$ cat config.mk
export PLATFORM = ihp-sg13g2
export DESIGN_NAME = fifo_sync_param
export DESIGN_NICKNAME = d
export VERILOG_FILES = /design/src/rtl/fifo_sync_param.sv
export SDC_FILE = /design/constraint.sdc
export NUM_CORES = 1
export LEC_CHECK = 0
export BUFFER_PORTS_ARGS = -buffer_cell sg13g2_buf_4
export CORE_ASPECT_RATIO = 2
export CORE_MARGIN = 25
export CORE_UTILIZATION = 30
export DETAILED_ROUTE_END_ITERATION = 10
export PLACE_DENSITY = 0.43
export SLEW_MARGIN = 5
export SYNTH_ARGS = -nofsm -noshare
export SYNTH_HDL_FRONTEND = slang
export SYNTH_SLANG_ARGS = --single-unit
export TNS_END_PERCENT = 50
$ cat constraint.sdc
create_clock -name clk -period 2.63 [get_ports clk]
set_input_delay 0.1315 -clock clk [delete_from_list [all_inputs] [get_ports clk]]
set_output_delay 0.1315 -clock clk [all_outputs]
set_load 0.1 [all_outputs]
$ cat src/rtl/fifo_sync_param.sv
// Single-clock parametrised FIFO with occupancy count, almost-full/empty thresholds,
// sticky overflow/underflow flags and selectable registered or first-word-fall-through read.
module fifo_sync_param #(
  parameter int MEMORY_WIDTH    = 8,
  parameter int ADDRESS_SIZE    = 4,
  parameter int ALMOST_FULL_TH  = 12,
  parameter int ALMOST_EMPTY_TH = 2,
  parameter bit FWFT            = 1'b0
) (
  input  logic                    clk,
  input  logic                    rst_n,
  input  logic                    w_en,
  input  logic [MEMORY_WIDTH-1:0] wdata,
  input  logic                    r_en,
  output logic [MEMORY_WIDTH-1:0] rdata,
  output logic                    w_full,
  output logic                    r_empty,
  output logic                    w_almost_full,
  output logic                    r_almost_empty,
  output logic [ADDRESS_SIZE:0]   count,
  output logic                    overflow,
  output logic                    underflow,
  input  logic                    err_clr
);

  localparam int MEMORY_DEPTH = 2 ** ADDRESS_SIZE;
  localparam logic [ADDRESS_SIZE:0] AF_TH   = (ADDRESS_SIZE+1)'(ALMOST_FULL_TH);
  localparam logic [ADDRESS_SIZE:0] AE_TH   = (ADDRESS_SIZE+1)'(ALMOST_EMPTY_TH);
  localparam logic [ADDRESS_SIZE:0] PTR_ONE = (ADDRESS_SIZE+1)'(1);

  logic [MEMORY_WIDTH-1:0] mem [MEMORY_DEPTH];
  logic [ADDRESS_SIZE:0]   w_ptr;
  logic [ADDRESS_SIZE:0]   r_ptr;
  logic [ADDRESS_SIZE-1:0] w_addr;
  logic [ADDRESS_SIZE-1:0] r_addr;
  logic                    cw_en;
  logic                    cr_en;

  assign w_addr = w_ptr[ADDRESS_SIZE-1:0];
  assign r_addr = r_ptr[ADDRESS_SIZE-1:0];

  // The extra pointer MSB distinguishes a full wrap from an empty FIFO.
  assign r_empty        = (w_ptr == r_ptr);
  assign w_full         = (w_ptr[ADDRESS_SIZE] != r_ptr[ADDRESS_SIZE]) && (w_addr == r_addr);
  assign w_almost_full  = (count >= AF_TH);
  assign r_almost_empty = (count <= AE_TH);

  assign cw_en = w_en && !w_full;
  assign cr_en = r_en && !r_empty;

  always_ff @(posedge clk) begin
    if (!rst_n) begin
      w_ptr     <= '0;
      r_ptr     <= '0;
      count     <= '0;
      overflow  <= 1'b0;
      underflow <= 1'b0;
    end else begin
      if (cw_en) w_ptr <= w_ptr + PTR_ONE;
      if (cr_en) r_ptr <= r_ptr + PTR_ONE;

      case ({cw_en, cr_en})
        2'b10:   count <= count + PTR_ONE;
        2'b01:   count <= count - PTR_ONE;
        default: count <= count;
      endcase

      // A new error event in the same cycle as a clear keeps the flag set.
      if (w_en && w_full)  overflow <= 1'b1;
      else if (err_clr)    overflow <= 1'b0;

      if (r_en && r_empty) underflow <= 1'b1;
      else if (err_clr)    underflow <= 1'b0;
    end
  end

  always_ff @(posedge clk) begin
    if (rst_n && cw_en) mem[w_addr] <= wdata;
  end

  generate
    if (FWFT) begin : g_fwft
      assign rdata = mem[r_addr];
    end else begin : g_std
      always_ff @(posedge clk) begin
        if (!rst_n)     rdata <= '0;
        else if (cr_en) rdata <= mem[r_addr];
      end
    end
  endgenerate

endmodule

==> run summary <==
Simple-Gate Fraction of Synth Area -> 0.0548
gp weighted congestion -> 0.500
number of CTS-inserted buffers -> 49
IO Count -> 32
total number of vias -> 4487
outcome -> complete, but fails checks
Compound-Gate Fraction of Synth Area -> 0.0358
Ys Warns -> 1
Slew Limit Fails -> 0
Max Cap Violations -> 0
largest family of logic cells by synthesized area -> multiplexers
Slowest cell on crit path -> nand4_1
kind of critical path -> flip-flop to flip-flop
Pwr per Cell Area -> 483 nW/µm²
largest net degree at the start of global routing -> 17
post-CTS resize count -> 0
post-synthesis cell count -> 533
skew final -> 0.0120 ns
htree depth -> 5
Core Box Area -> 43700 µm²
Max-Slew Margin vs Limit -> 0.671
sum of negative setup slack -> 0 ns
RSZ-0062 raised after global routing -> no
Layout Utilization -> 0.385
Area Growth Syn to Fin -> 26.1%
clk slew on worst S/H paths -> 0.02 ns
Worst-Margin Slew -> 0.824 ns
failing checks -> fanout limit
TritonCTS Sinks -> 153
Min Clock Period, post-route -> 2.04 ns
crit path cell chain -> xnor2_1, nand4_1, buf_1, o21ai_1, nor2_2, nand4_1, mux2_1
initial antenna violation count -> 0
syn avg cell area -> 25.0 µm²
CTS tree -> done
clock root buffer master -> buf_16
post-CTS setup buffers -> 0
Clock Latency Late Sink -> 0.30 ns
CP delay by family, top -> simple AND/OR/NAND/NOR gates
CP Buf/Inv Count -> 1
final-stage net count -> 770
Clock Path Buffers -> 3
crit path DAT -> 2.21 ns
hold_ws -> 0.0401 ns
total routed wirelength -> 25.7 mm
CP endpoint kind -> flip-flop
Well Taps -> 0
most frequent cell on the critical path -> nand4_1
hold_buf cts -> 1
f_max -> 490 MHz
required time of the critical path -> 2.80 ns
Yosys reg bits -> 153
Final Setup Violations -> 0
footprint of the multi-input gates -> 5090 µm²
Peak VDD IR -> 4.88 mV
via/cell ratio -> 5.89
post-DP HPWL -> 19.5 mm
fill count -> 2631
DRC -> 0
Final Cycle Share -> 0.776
final hold vios -> 0
DRT Pass-1 Iters -> 4
max-fanout violation count -> 1
xor/xnor cell area share of the yosys netlist -> 0.0174
Hold/Removal Path Class -> input pin to flip-flop
proportion of synthesized area in mux cells -> 0.273
grt ovf -> 0
FF/Latch Area -> 7500 µm²
remaining antenna violation count after routing -> 0
vias in the first global route -> 4929
cell area after synthesis -> 13300 µm²
share of cells above drive strength 1 -> 0.110
# port buffers -> 31
Die Area -> 69400 µm²
CP Max Fanout -> 8
Site Rows -> 78
first-pass GRT wire length -> 38.2 mm
Seq/Total Area, Yosys -> 0.562
Lkg Pwr -> 1800 nW
die span in x -> 199 µm
max incr delay on CP -> 0.71 ns
Initial Util -> 0.305
antenna cells -> 0
Tot GR Track Use -> 0.0516
Unique masters post-synth -> 32
Die Ht -> 348 µm
Startpoint Class -> flip-flop
WL per Instance -> 33.8 µm
First DRT Iteration DRCs -> 186
## cells in the final DEF, fill, tap and decap left out, drive strengths merged
| cell type | n |
|---|---|
| dfrbpq | 153 |
| tiehi | 153 |
| mux2 | 134 |
| buf | 126 |
| mux4 | 32 |
| nor2 | 30 |
| a21oi | 23 |
| a22oi | 19 |
| inv | 15 |
| nand2 | 13 |
| xnor2 | 11 |
| and2 | 7 |
| nand3 | 7 |
| nand4 | 5 |
| o21ai | 5 |
| nor2b | 5 |
| xor2 | 5 |
| and3 | 4 |
| and4 | 3 |
| dlygate4sd3 | 3 |
| nor3 | 2 |
| nor4 | 2 |
| a21o | 1 |
| nand2b | 1 |
| or2 | 1 |
| nand3b | 1 |
| or3 | 1 |
## layer usage
metal   track usage  wire [µm]  up-vias
Metal4      0.00126        247        0
Metal2        0.137      15300     2078
Metal3       0.0745      10200       36
Metal1            -          -     2373
Metal5            0          0        -
## where the power goes
part           internal [W]  switching [W]  total (W)
clock               0.00270       0.000961    0.00367
combinational      0.000481       0.000475   0.000957
sequential          0.00343      0.0000813    0.00351
total               0.00662        0.00152    0.00814
## worst reg2reg max path, stage delays in order (launching register included)
cell and delay, ns:
dfrbpq_1 0.29, xnor2_1 0.12, nand4_1 0.05, buf_1 0.13, o21ai_1 0.15, nor2_2 0.18
nand4_1 0.71, mux2_1 0.28
## through the flow
step	cells	worst slack, ns	total power [W]	cell area (µm²)
after floorplan	685	0.640	0.00430	14500
after global placement	703	0.668	0.00451	14500
after detailed placement	703	0.607	0.00451	14500
after CTS	760	0.611	0.00819	16800
after global routing	762	0.441	0.00838	16800
final	762	0.588	0.00814	16800
## synthesized netlist by cell type
cell type / instances / area [µm²]
dfrbpq_1: 153 / 7500
mux2_1: 134 / 2430
mux4_1: 32 / 1220
buf_1: 29 / 210
nor2_1: 29 / 210
a21oi_1: 22 / 200
a22oi_1: 19 / 206
buf_8: 13 / 307
nand2_1: 13 / 94.3
xnor2_1: 11 / 160
buf_2: 10 / 90.7
inv_1: 8 / 43.5
and2_1: 7 / 63.5
buf_4: 7 / 102
nand3_1: 7 / 63.5
nand4_1: 5 / 54.4
nor2b_1: 5 / 45.4
o21ai_1: 5 / 45.4
xor2_1: 5 / 72.6
and3_1: 4 / 50.8
and4_1: 3 / 43.5
nor3_1: 2 / 18.1
a21o_1: 1 / 12.7
a21oi_2: 1 / 14.5
nand2b_1: 1 / 9.07
nand3b_1: 1 / 12.7
nor2_2: 1 / 10.9
nor4_1: 1 / 10.9
nor4_2: 1 / 21.8
or2_1: 1 / 9.07
or3_1: 1 / 12.7
tiehi: 1 / 7.26
## final cells by class
class / count / share of cell area
inverters: 8 / 0.00259
multi-input cells: 312 / 0.302
repair buffers: 80 / 0.0496
clock inverters: 7 / 0.00226
tie cells: 153 / 0.0659
flip-flops and latches: 153 / 0.445
clock buffers: 49 / 0.132
## logic make-up (layout without fill, tap and decap cells)
| logic type | after synthesis | in the layout |
|---|---|---|
| compound gates | 48 | 48 |
| simple gates | 82 | 82 |
| other cells | 1 | 153 |
| mux | 166 | 166 |
| buf+inv | 67 | 144 |
| xor+xnor | 16 | 16 |
| flops | 153 | 153 |
## final timing paths
check                           depth (start not counted)  slack, ns          to      from
worst min-delay path                                    2       0.04   mem[0][4]  wdata[4]
worst max register to register                          7       0.59  mem[12][0]  r_ptr[1]
worst min register to register                          2       0.31    rdata[2]  rdata[2]
worst max-delay path                                    7       0.59  mem[12][0]  r_ptr[1]
## state kept, by name, summed over array words and instances, names as in the netlist
name and count:
mem 128, r_ptr 5, overflow 1, w_ptr 5, count 5, underflow 1
rdata 8
(Power assumes the default switching activity.)
